--- src/rtl/ysyx_22040386_pkg.sv ---
// Shared FSM encoding, bus response codes and reset defaults for the ysyx_22040386 IFU.
package ysyx_22040386_pkg;

  localparam logic [1:0] ST_IDLE = 2'd0;
  localparam logic [1:0] ST_REQ  = 2'd1;
  localparam logic [1:0] ST_WAIT = 2'd2;
  localparam logic [1:0] ST_HOLD = 2'd3;

  localparam logic [1:0]  RESP_OKAY        = 2'b00;
  localparam logic [63:0] DEFAULT_RESET_PC = 64'h0000_0000_8000_0000;
  localparam int unsigned INST_W           = 32;

  // Width of the lane index for a MEM_DW-wide beat; kept >= 1 so ports never collapse.
  function automatic int unsigned lane_sel_w(input int unsigned mem_dw);
    return (mem_dw > INST_W) ? $clog2(mem_dw / INST_W) : 1;
  endfunction

endpackage

--- src/rtl/ysyx_22040386_ifu_lane_sel.sv ---
// Picks the 32-bit instruction lane out of a MEM_DW-wide read beat (lane 0 = bits 31:0).
module ysyx_22040386_ifu_lane_sel
  import ysyx_22040386_pkg::*;
#(
  parameter int unsigned MEM_DW = 64
) (
  input  logic [MEM_DW-1:0]               data,
  input  logic [lane_sel_w(MEM_DW)-1:0]   lane,
  output logic [INST_W-1:0]               inst_c
);

  localparam int unsigned LANES = MEM_DW / INST_W;

  logic [LANES-1:0][INST_W-1:0] words;

  assign words = data;

  generate
    if (LANES == 1) begin : g_single
      logic unused_lane;
      assign unused_lane = ^lane;
      assign inst_c      = words[0];
    end else begin : g_multi
      assign inst_c = words[lane];
    end
  endgenerate

endmodule

--- src/rtl/ysyx_22040386_ifu_fetch.sv ---
// Instruction fetch unit: owns the PC, fetches over an AR/R bus and hands instructions to the IDU.
// Optional fetch-fault reporting is enabled by defining YSYX_22040386_IFU_FAULT_EN.
module ysyx_22040386_ifu_fetch
  import ysyx_22040386_pkg::*;
#(
  parameter int unsigned XLEN     = 64,
  parameter int unsigned MEM_DW   = 64,
  parameter logic [63:0] RESET_PC = DEFAULT_RESET_PC
) (
  input  logic              i_IFU_clk,
  input  logic              i_IFU_rst,
  input  logic              i_IFU_redirect,
  input  logic [XLEN-1:0]   i_IFU_dnpc,
  output logic              o_IFU_arvalid,
  input  logic              i_IFU_arready,
  output logic [XLEN-1:0]   o_IFU_araddr,
  input  logic              i_IFU_rvalid,
  output logic              o_IFU_rready,
  input  logic [MEM_DW-1:0] i_IFU_rdata,
  input  logic [1:0]        i_IFU_rresp,
  output logic              o_IFU_valid,
  input  logic              i_IFU_ready,
  output logic [XLEN-1:0]   o_IFU_pc,
  output logic [31:0]       o_IFU_inst,
  output logic              o_IFU_fault
);

  localparam int unsigned     SEL_W  = lane_sel_w(MEM_DW);
  localparam logic [XLEN-1:0] PC_RST = XLEN'(RESET_PC);

  logic [1:0]        state_q, state_n;
  logic [XLEN-1:0]   pc_q, pc_n;
  logic              drop_q, drop_n;
  logic [31:0]       inst_q, inst_n;
  logic              fault_q, fault_n;
  logic [31:0]       lane_inst_c;
  logic              misaligned_c;
  logic              resp_fault_c;
  logic              ar_hs_c;

`ifdef YSYX_22040386_IFU_FAULT_EN
  assign misaligned_c = (pc_q[1:0] != 2'b00);
  assign resp_fault_c = (i_IFU_rresp != RESP_OKAY);
`else
  logic unused_rresp;
  assign unused_rresp = ^i_IFU_rresp;
  assign misaligned_c = 1'b0;
  assign resp_fault_c = 1'b0;
`endif

  ysyx_22040386_ifu_lane_sel #(
    .MEM_DW (MEM_DW)
  ) u_lane_sel (
    .data   (i_IFU_rdata),
    .lane   (pc_q[SEL_W+1:2]),
    .inst_c (lane_inst_c)
  );

  // A misaligned PC never reaches the bus when fault reporting is enabled.
  assign o_IFU_arvalid = (state_q == ST_REQ) && !misaligned_c;
  assign o_IFU_rready  = (state_q == ST_WAIT);
  assign o_IFU_valid   = (state_q == ST_HOLD);
  assign o_IFU_araddr  = pc_q;
  assign o_IFU_pc      = pc_q;
  assign o_IFU_inst    = inst_q;
  assign o_IFU_fault   = (state_q == ST_HOLD) && fault_q;

  assign ar_hs_c = o_IFU_arvalid && i_IFU_arready;

  // Next-state logic; a redirect always retargets the PC, and any response
  // belonging to the old stream is discarded via drop.
  always_comb begin
    state_n = state_q;
    pc_n    = pc_q;
    drop_n  = drop_q;
    inst_n  = inst_q;
    fault_n = fault_q;
    case (state_q)
      ST_IDLE: begin
        state_n = ST_REQ;
        if (i_IFU_redirect) pc_n = i_IFU_dnpc;
      end
      ST_REQ: begin
        if (i_IFU_redirect) begin
          pc_n = i_IFU_dnpc;
          if (ar_hs_c) begin
            drop_n  = 1'b1;
            state_n = ST_WAIT;
          end
        end else if (misaligned_c) begin
          inst_n  = '0;
          fault_n = 1'b1;
          state_n = ST_HOLD;
        end else if (ar_hs_c) begin
          state_n = ST_WAIT;
        end
      end
      ST_WAIT: begin
        if (i_IFU_redirect) pc_n = i_IFU_dnpc;
        if (i_IFU_rvalid) begin
          if (drop_q || i_IFU_redirect) begin
            drop_n  = 1'b0;
            state_n = ST_REQ;
          end else begin
            inst_n  = lane_inst_c;
            fault_n = resp_fault_c;
            state_n = ST_HOLD;
          end
        end else if (i_IFU_redirect) begin
          drop_n = 1'b1;
        end
      end
      ST_HOLD: begin
        if (i_IFU_redirect) begin
          pc_n    = i_IFU_dnpc;
          state_n = ST_REQ;
        end else if (i_IFU_ready) begin
          pc_n    = pc_q + XLEN'(4);
          state_n = ST_REQ;
        end
      end
      default: state_n = ST_IDLE;
    endcase
  end

  always_ff @(posedge i_IFU_clk) begin
    if (i_IFU_rst) begin
      state_q <= ST_IDLE;
      pc_q    <= PC_RST;
      drop_q  <= 1'b0;
      inst_q  <= '0;
      fault_q <= 1'b0;
    end else begin
      state_q <= state_n;
      pc_q    <= pc_n;
      drop_q  <= drop_n;
      inst_q  <= inst_n;
      fault_q <= fault_n;
    end
  end

endmodule
--- config.mk ---
export PLATFORM = asap7
export DESIGN_NAME = ysyx_22040386_ifu_fetch
export DESIGN_NICKNAME = d
export VERILOG_FILES = /design/src/rtl/ysyx_22040386_pkg.sv /design/src/rtl/ysyx_22040386_ifu_lane_sel.sv /design/src/rtl/ysyx_22040386_ifu_fetch.sv
export SDC_FILE = /design/constraint.sdc
export NUM_CORES = 1
export LEC_CHECK = 0
export BUFFER_PORTS_ARGS = -buffer_cell BUFx4_ASAP7_75t_R
export CAP_MARGIN = 20
export CORE_ASPECT_RATIO = 2
export CORE_MARGIN = 1
export CORE_UTILIZATION = 46
export CORNER = BC
export CTS_CLUSTER_SIZE = 40
export DETAILED_ROUTE_END_ITERATION = 12
export GPL_TIMING_DRIVEN = 0
export PLACE_DENSITY = 0.75
export SYNTH_ARGS = -nofsm -noshare
export SYNTH_HDL_FRONTEND = slang
export SYNTH_SLANG_ARGS = --single-unit
--- constraint.sdc ---
# times in ps, capacitances in fF
create_clock -name i_IFU_clk -period 420 [get_ports i_IFU_clk]
set_input_delay 0 -clock i_IFU_clk [delete_from_list [all_inputs] [get_ports i_IFU_clk]]
set_output_delay 0 -clock i_IFU_clk [all_outputs]
set_load 2 [all_outputs]
==> summary.md, run 1 <==
| Metric | Value |
|---|---|
| Status | complete, no violations |
| End of the critical path | o_IFU_araddr[60] |
| Mapped Avg Cell Area | 0.112 µm² |
| H-Tree Depth | 3 |
| Via count | ~12,000 |
| Post-synth top flop | DFFHQNx1 |
| Drt total wl | between 3 and 4 mm |
| R2R Path Start | state_q[1] |
| CP Launch Type | flop |
| Max_cap viols | 0 |
| Root Driver | BUFx4 |
| IO buf count | 295 |
| Die area | slightly below 300 µm² |
| Largest net degree at the start of global routing | 17 |
| TritonCTS clock tree | done |
| Post-CTS setup buffers | 0 |
| Layout Cells excl Fill | 1,629 |
| FF-to-FF End | o_IFU_araddr[60] |
| DR vias/cell | 7.08 |
| Iter 0 DRT Violations | between 200 and 250 |
| Io pins | 300 |
| Die height | 23.2 µm |
| Worst-margin pin slew | between 60 and 70 ps |
| Worst-case vdd ir drop | 3960 µV |
| Clock Latency Late Sink | between 50 and 60 ps |
| Num CTS Buffers | 9 |
| TritonRoute pass-1 iters | 5 |
| Syn Inst Count | about 900 |
| Die W | roughly 13 µm |
| Sink Count | 99 |
| CP max FO | 10 |
| Total track usage | 0.160 |
| Rel. slew slack | 0.812 |
| Crit path required time | between 400 and 500 ps |
| Syn nets | 1,062 |
| Post_cts resized | 0 |
| Worst-case reg-to-reg path depth | 9 |
| Tcrit/Tclk final | 0.629 |
| Synthesis-to-layout area growth | 51.9% |
| WL/cell | ~2.4 µm |
| Final setup viols | 0 |
| Max clock buf depth | 2 |
| Type of the worst min-delay path | primary input to flop |
| Setup CP Type | flop to flop |
| Crit path time final | 264 ps |
| Routed Antenna Nets | 0 |
| RSZ-0062 raised after global routing | false |
| Floorplan row count | 78 |
| Syn. warnings | 1 |
| Number of global-route vias before repair | 10,877 |
| HPWL Detailed | slightly above 3 mm |
| Data arrival time of the critical path | around 310 ps |
| Ys async rst share | 0 |
| PwrDens | 6630 nW/µm² |
| Gr ovfl total | 0 |
| Placed inst area | 138 µm² |
| Flop2flop setup slack | between 150 and 200 ps |
| Core Util, Final | 0.707 |
| Yosys reg bits | 99 |
| Placed cells | 1,377 |
| Register area share after synthesis | 0.278 |
| Cell Area, Synth | 104 µm² |
| DRC viols | 0 |
| # diodes | 0 |
| Worst-path clk slew | 23 ps |
| First-pass GRT wire length | between 5 and 6 mm |
| Share of layout cells above drive strength 1 | 0.614 |
| Clk_skew | 4.21 ps |
| Core Region | ~220 µm² |
| Final instance area | 158 µm² |
| Endpoints failing hold | 0 |
| Library cells used by synthesis | 37 |
| Setup TNS | 0 ps |
| Cts hold-fix bufs | 234 |
| Net count, final | approximately 1,600 |
| Crit path capture type | flop |
| Static leakage | 100 nW |
| Fin. max-slew vios | 0 |
| Worst Setup SP | state_q[1] |
| Fmax | ~3.8 GHz |
| Starting Density | 0.466 |
| Fill cell count | 1,105 |
| Placer's final routability congestion estimate | roughly 0.64 |
==> worst max-delay path, stage by stage, from the launching register on <==
cell	delay [ps]
DFFHQNx1	36
BUFx2	22
OR2x2	23
OA21x2	28
BUFx2	33
BUFx2	37
AO221x1	28
BUFx2	14
AOI211x1	9
BUFx2	15
==> through the flow <==
stage	hold WS [ps]	total power, mW	worst slack [ps]
after global placement	21.3	0.750	169
final	1.41	1.05	156
after floorplan	2.96	0.607	186
after CTS	0.0527	1.04	161
after global routing	0.0165	1.06	149
after detailed placement	21.3	0.751	170
==> cells in the mapped netlist (4+ instances only) <==
library cell,n,area (µm²)
AO32x1,7,0.816
NOR2x1,24,2.10
AOI211x1,4,0.700
AO21x1,47,4.11
INVx1,114,4.99
AND3x1,15,1.31
XNOR2x2,7,1.12
BUFx2,128,9.33
AND2x2,40,3.50
DFFHQNx1,99,28.9
AND4x1,6,0.612
OA211x2,74,8.63
OR5x1,22,2.57
BUFx3,4,0.350
NOR3x1,10,1.60
OA21x2,65,6.63
OR2x2,26,2.27
NAND2x1,45,3.94
AOI21x1,10,1.17
AO221x1,6,0.875
OR3x1,61,5.34
BUFx6f,5,0.729
OAI21x1,19,2.22
OR4x1,66,6.74
==> worst min path at each step <==
stage,from,end,depth (start not counted)
after floorplan,i_IFU_dnpc[23],o_IFU_araddr[23],2
after global placement,i_IFU_dnpc[23],o_IFU_araddr[23],3
after detailed placement,i_IFU_dnpc[23],o_IFU_araddr[23],3
after CTS,i_IFU_rst,o_IFU_araddr[35],3
after global routing,i_IFU_dnpc[2],o_IFU_araddr[2],4
final,i_IFU_dnpc[45],o_IFU_araddr[45],4
==> registers in the layout, summed over array words and instances, names as in the netlist <==
name	cells
o_IFU_araddr	64
drop_q	1
o_IFU_inst	32
state_q	2
==> final cells by class <==
type | instances | area, µm² | share of cell area
multi-input combinational | 574 | 59.5 | 0.377
buffer | 137 | 10.4 | 0.0660
clock buffer | 12 | 1.66 | 0.0105
timing repair buffer | 531 | 47.3 | 0.300
tie | 1 | 0.0437 | 0.000277
sequential | 99 | 28.9 | 0.183
inverter | 115 | 5.04 | 0.0320
tap | 156 | 4.55 | 0.0288
clock inverter | 4 | 0.350 | 0.00222
==> kinds of logic (layout without fill, tap and decap cells) <==
logic type	count (synthesis)	count (layout)	synth area share
other	1	1	0.000421
buffers and inverters	252	799	0.149
flip-flops	99	99	0.278
AND/OR/NAND/NOR	322	322	0.297
AO/OA/AOI/OAI	245	245	0.265
XOR/XNOR	7	7	0.0108
==> cells in the final DEF (no fill, tap or decap), types with 5 or more instances in the layout <==
master,count
OA211x2,74
AO32x1,7
AND2x2,40
OR5x1,22
BUFx2,365
XNOR2x2,7
AO21x1,47
OR4x1,66
BUFx6f,5
AND3x1,15
DFFHQNx1,99
NAND2x1,45
INVx1,114
AND4x1,6
AO221x1,6
NOR2x1,24
OAI21x1,19
AOI21x1,10
OA21x2,65
NOR3x1,10
BUFx4,304
OR2x2,26
OR3x1,61
==> power breakdown <==
part	total, mW	internal, mW	switching, mW
Clock	0.246	0.109	0.137
Combinational	0.391	0.238	0.154
Sequential	0.408	0.379	0.0288
Total	1.05	0.725	0.320
==> per-layer routing <==
metal | track usage | wire (µm)
M7 | 0 | 0
M6 | 0 | 0
M5 | 0.0549 | 222
M4 | 0.0399 | 408
M3 | 0.389 | 2200
M2 | 0.281 | 1150
No activity file was read; power rests on OpenSTA's default activity.
==> run 2, diff against run 1 <==
==> constraint.sdc (replaced) <==
# times in ps, capacitances in fF
create_clock -name i_IFU_clk -period 260 [get_ports i_IFU_clk]
set_input_delay 0 -clock i_IFU_clk [delete_from_list [all_inputs] [get_ports i_IFU_clk]]
set_output_delay 0 -clock i_IFU_clk [all_outputs]
set_load 2 [all_outputs]
==> summary.md, run 2 (same netlist as run 1, synthesis figures left out) <==
| Metric | Value |
|---|---|
| Num CTS Buffers | 9 |
| CP cell instances | OR4x1 > BUFx2 > OR4x1 > OR4x1 > BUFx6f > OAI22x1 > BUFx2 > AOI221x1 > BUFx2 |
| # diodes | 0 |
| Static leakage | 100 nW |
| First-pass GRT wire length | 5.87 mm |
| Rel. slew slack | 0.741 |
| PwrDens | 10,700 nW/µm² |
| Via count | 11,414 |
| Setup TNS | 0 ps |
| Crit path required time | 312 ps |
| Number of global-route vias before repair | 10,879 |
| Worst-path clk slew | 23 ps |
| Final setup viols | 0 |
| Die W | between 10 and 15 µm |
| Final instance area | 158 µm² |
| Total Power | 1.69 mW |
| Setup CP Type | flop to flop |
| Data arrival time of the critical path | 307 ps |
| TritonRoute pass-1 iters | 4 |
| Max_cap viols | 0 |
| CP Buf/Inv Count | 4 |
| Post-CTS setup buffers | 0 |
| Gr ovfl total | 0 |
| Delay-heaviest family, CP | simple AND/OR/NAND/NOR gates |
| Synthesis-to-layout area growth | 51.8% |
| Fin. max-slew vios | 0 |
| Root Driver | BUFx4 |
| Fmax | 3.93 GHz |
| Placed cells | about 1,400 |
| Routed wl M3 | 2.20 mm |
| Layout Cells excl Fill | between 1,500 and 2,000 |
| Final Hold Slack | 1.42 ps |
| H-Tree Depth | 3 |
| Routed Antenna Nets | 0 |
| Max reg flops | 64 |
| Worst-case vdd ir drop | 6370 µV |
| Type of the worst min-delay path | primary input to flop |
| Core Util, Final | 0.707 |
| CP max stage cell | DFFHQNx1 |
| Crit path capture type | flop |
| Worst-margin pin slew | 82.9 ps |
| DR vias/cell | 7.01 |
| Pre-CTS setup slack | slightly below 10 ps |
| DRC viols | 0 |
| Io pins | 300 |
| Clk_skew | 4.28 ps |
| Crit path time final | 255 ps |
| Max clock buf depth | 2 |
| Sink Count | just under 100 |
| Drt total wl | slightly below 4 mm |
| Tcrit/Tclk final | 0.979 |
| HPWL Detailed | 3.02 mm |
| CP max FO | 9 |
| Net count, final | 1,603 |
| CP Launch Type | flop |
| RSZ-0062 raised after global routing | false |
| M4 wire length | 402 µm |
| Core Region | 223 µm² |
| WL/cell | 2.43 µm |
| Wire length on M2 | 1.15 mm |
| Largest net degree at the start of global routing | 17 |
| Placed inst area | 138 µm² |
| IO buf count | 295 |
| Status | complete, no violations |
| Placer's final routability congestion estimate | 0.636 |
| Share of layout cells above drive strength 1 | 0.614 |
| Max stage delay on crit path | 52 ps |
| Endpoints failing hold | 0 |
| Starting Density | 0.466 |
| Most common cell after layout, fill and taps aside | BUFx2 |
| Floorplan row count | 78 |
| PnR worst setup slack | roughly 5.4 ps |
| Die area | roughly 290 µm² |
| Clock Latency Late Sink | 52 ps |
| TritonCTS clock tree | done |
| Total track usage | 0.160 |
| Post_cts resized | 0 |
| Die height | ~23 µm |
| Commonest cells after routing, fill and taps aside | BUFx2 (364), BUFx4 (304), INVx1 (114), DFFHQNx1 (99), OA211x2 (74) |
| Iter 0 DRT Violations | 249 |
[run 2: changes by cell type in the layout (fill, tap and decap cells not counted), sizes merged]
cell  change
BUF       -1
[run 2: worst paths after layout]
check / from / to / slack, ps / cells past startpoint
setup / recovery: o_IFU_araddr[29] / o_IFU_araddr[38] / 5 / 9
hold / removal: i_IFU_dnpc[45] / o_IFU_araddr[45] / 1 / 4
setup reg to reg: o_IFU_araddr[29] / o_IFU_araddr[38] / 5 / 9
hold reg to reg: o_IFU_araddr[14] / o_IFU_araddr[14] / 48 / 1
[run 2: report_power, final]
part / total, mW / internal [mW] / switching [mW]
Clock: 0.396 / 0.176 / 0.221
Sequential: 0.659 / 0.612 / 0.0465
Combinational: 0.631 / 0.384 / 0.248
Total: 1.69 / 1.17 / 0.515
[run 2: worst reg2reg max path: stages, from the launching register on]
cell	delay (ps)
DFFHQNx1	52
OR4x1	30
BUFx2	22
OR4x1	39
OR4x1	35
BUFx6f	19
OAI22x1	11
BUFx2	16
AOI221x1	13
BUFx2	18
[run 2: per-layer routing]
layer | share of wire | global-route usage
M3 | 0.56 | 0.389
M7 | 0 | 0
M5 | 0.053 | 0.0552
M2 | 0.29 | 0.281
M6 | 0.00025 | 0
M4 | 0.10 | 0.0402
[run 2: timing repair]
| action | in CTS | in global routing |
|---|---|---|
| setup endpoints to repair | 0 | 1 |
| hold buffers | 234 | 2 |
| hold endpoints to repair | 99 | 2 |
[run 2: cell type report]
type | count | area, µm²
fill | 1098 | 65.3
multi-input combinational | 574 | 59.5
timing repair buffer | 531 | 47.3
sequential | 99 | 28.9
buffer | 136 | 10.3
inverter | 115 | 5.04
tap | 156 | 4.55
clock buffer | 12 | 1.66
clock inverter | 4 | 0.350
tie | 1 | 0.0437
==> run 3, diff against run 2 <==
--- a/config.mk
+++ b/config.mk
@@ -5,7 +5,6 @@
 export SDC_FILE = /design/constraint.sdc
 export NUM_CORES = 1
 export LEC_CHECK = 0
-export BUFFER_PORTS_ARGS = -buffer_cell BUFx4_ASAP7_75t_R
 export CAP_MARGIN = 20
 export CORE_ASPECT_RATIO = 2
 export CORE_MARGIN = 1
@@ -13,8 +12,8 @@
 export CORNER = BC
 export CTS_CLUSTER_SIZE = 40
 export DETAILED_ROUTE_END_ITERATION = 12
+export DONT_BUFFER_PORTS = 1
 export GPL_TIMING_DRIVEN = 0
-export PLACE_DENSITY = 0.75
 export SYNTH_ARGS = -nofsm -noshare
 export SYNTH_HDL_FRONTEND = slang
 export SYNTH_SLANG_ARGS = --single-unit
==> summary.md, run 3 (same netlist as run 1, synthesis figures left out) <==
| Metric | Value |
|---|---|
| Clock Latency Late Sink | 53 ps |
| Tcrit/Tclk final | 0.982 |
| Routed wl M3 | 2.09 mm |
| M4 wire length | 366 µm |
| Type of the worst min-delay path | primary input to flop |
| Largest net degree at the start of global routing | 18 |
| Gr ovfl total | 0 |
| HPWL Detailed | 2.85 mm |
| CP max FO | 8 |
| Final Hold Slack | 1.32 ps |
| IO buf count | 0 |
| Crit path required time | 313 ps |
| CP Launch Type | flop |
| Final setup viols | 0 |
| Crit path time final | 255 ps |
| Most Frequent Cell on Critical Path | OR4x1 |
| Worst-case vdd ir drop | 5730 µV |
| Drt total wl | 3.80 mm |
| Die area | roughly 290 µm² |
| First-pass GRT wire length | 5.24 mm |
| Placed cells | 1,082 |
| CP Buf/Inv Count | 2 |
| Status | complete, no violations |
| DR top layer | M5 |
| Max reg flops | 64 |
| Root Driver | BUFx4 |
| Max_cap viols | 0 |
| Starting Density | 0.466 |
| Endpoints failing hold | 0 |
| Crit path capture type | flop |
| Routed Antenna Nets | 0 |
| # diodes | 0 |
| Iter 0 DRT Violations | 207 |
| Layout Cells excl Fill | 1,452 |
| Die height | 23.2 µm |
| Floorplan row count | 78 |
| Worst-path clk slew | 24 ps |
| Wire length on M2 | between 1 and 1.5 mm |
| TritonCTS clock tree | done |
| Sink Count | 99 |
| Core Util, Final | 0.610 |
| PwrDens | ~11,000 nW/µm² |
| Most common cell after layout, fill and taps aside | BUFx2 |
| Rel. slew slack | 0.786 |
| CP cell instances | OR4x1 > BUFx2 > OR4x1 > OR4x1 > BUFx6f > OR4x1 > OA211x2 |
| Total track usage | 0.146 |
| H-Tree Depth | 3 |
| Data arrival time of the critical path | 309 ps |
| Pre-CTS setup slack | 10.5 ps |
| Via count | between 10,000 and 15,000 |
| Number of global-route vias before repair | 9,435 |
| WL/cell | 2.62 µm |
| Synthesis-to-layout area growth | 31.0% |
| Net count, final | 1,427 |
| Setup CP Type | flop to flop |
| Commonest cells after routing, fill and taps aside | BUFx2 (482), INVx1 (114), DFFHQNx1 (99), OA211x2 (74), OR4x1 (66) |
| DR vias/cell | around 7.3 |
| Static leakage | 82.7 nW |
| Delay-heaviest family, CP | simple AND/OR/NAND/NOR gates |
| Fin. max-slew vios | 0 |
| CP max stage cell | DFFHQNx1 |
| Setup TNS | 0 ps |
| Max stage delay on crit path | 53 ps |
| Worst-margin pin slew | roughly 69 ps |
| Fmax | slightly below 4 GHz |
| Num CTS Buffers | 9 |
| TritonRoute pass-1 iters | 4 |
| Clk_skew | 4.55 ps |
| PnR worst setup slack | 4.56 ps |
| DRC viols | 0 |
| Io pins | 300 |
| Placer's final routability congestion estimate | just over 0.6 |
| Max clock buf depth | 2 |
| Die W | approximately 13 µm |
| Core Region | roughly 220 µm² |
| Share of layout cells above drive strength 1 | 0.563 |
[run 3: changes by cell type in the layout (fill, tap and decap cells not counted), sizes merged]
cell  change
BUF     -178
INV       +2
[run 3: worst reg2reg max path, delay by kind of cell (launching register included)]
family                 cells  stage delay, ps
AOI/OAI and AO/OA          1              26
buffers and inverters      2              42
DFF                        1              53
and+or+nand+nor            4             136
[run 3: final timing paths]
check,start,endpoint,slack (ps),cells after the start
setup / recovery,o_IFU_araddr[21],o_IFU_araddr[63],5,7
hold / removal,i_IFU_dnpc[40],o_IFU_araddr[40],1,6
setup reg to reg,o_IFU_araddr[21],o_IFU_araddr[63],5,7
hold reg to reg,o_IFU_araddr[38],o_IFU_araddr[38],56,2
[run 3: repair_timing]
action,in CTS,in global routing
hold buffers,222,132
resized for setup,0,2
setup buffers,0,0
setup endpoints to repair,0,4
endpoints found under the hold margin,99,63
[run 3: per-stage QoR]
step | area, µm² | power (mW)
after floorplan | 104 | 0.980
after global placement | 108 | 1.03
after detailed placement | 108 | 1.03
after CTS | 126 | 1.46
after global routing | 136 | 1.55
final | 136 | 1.51
[run 3: area by class of cell]
class                      count  area (µm²)
timing repair buffer         354        25.8
fill                        1304        86.8
clock buffer                  10        1.15
clock inverter                 6       0.583
multi-input combinational    574        59.6
tie                            1      0.0437
buffer                       137        10.4
sequential                    99        28.9
tap                          156        4.55
inverter                     115        5.04
[run 3: routing by layer]
layer,track usage,vias up
M1,-,3933
M2,0.246,5704
M3,0.353,812
M4,0.0457,190
M5,0.0545,0
M6,0,0
M7,0,-
[run 3: where the power goes]
part	leakage, nW	switching (mW)	internal (mW)
Combinational	65.3	0.229	0.267
Clock	1.37	0.231	0.128
Sequential	16.0	0.0465	0.612
Total	82.7	0.506	1.01
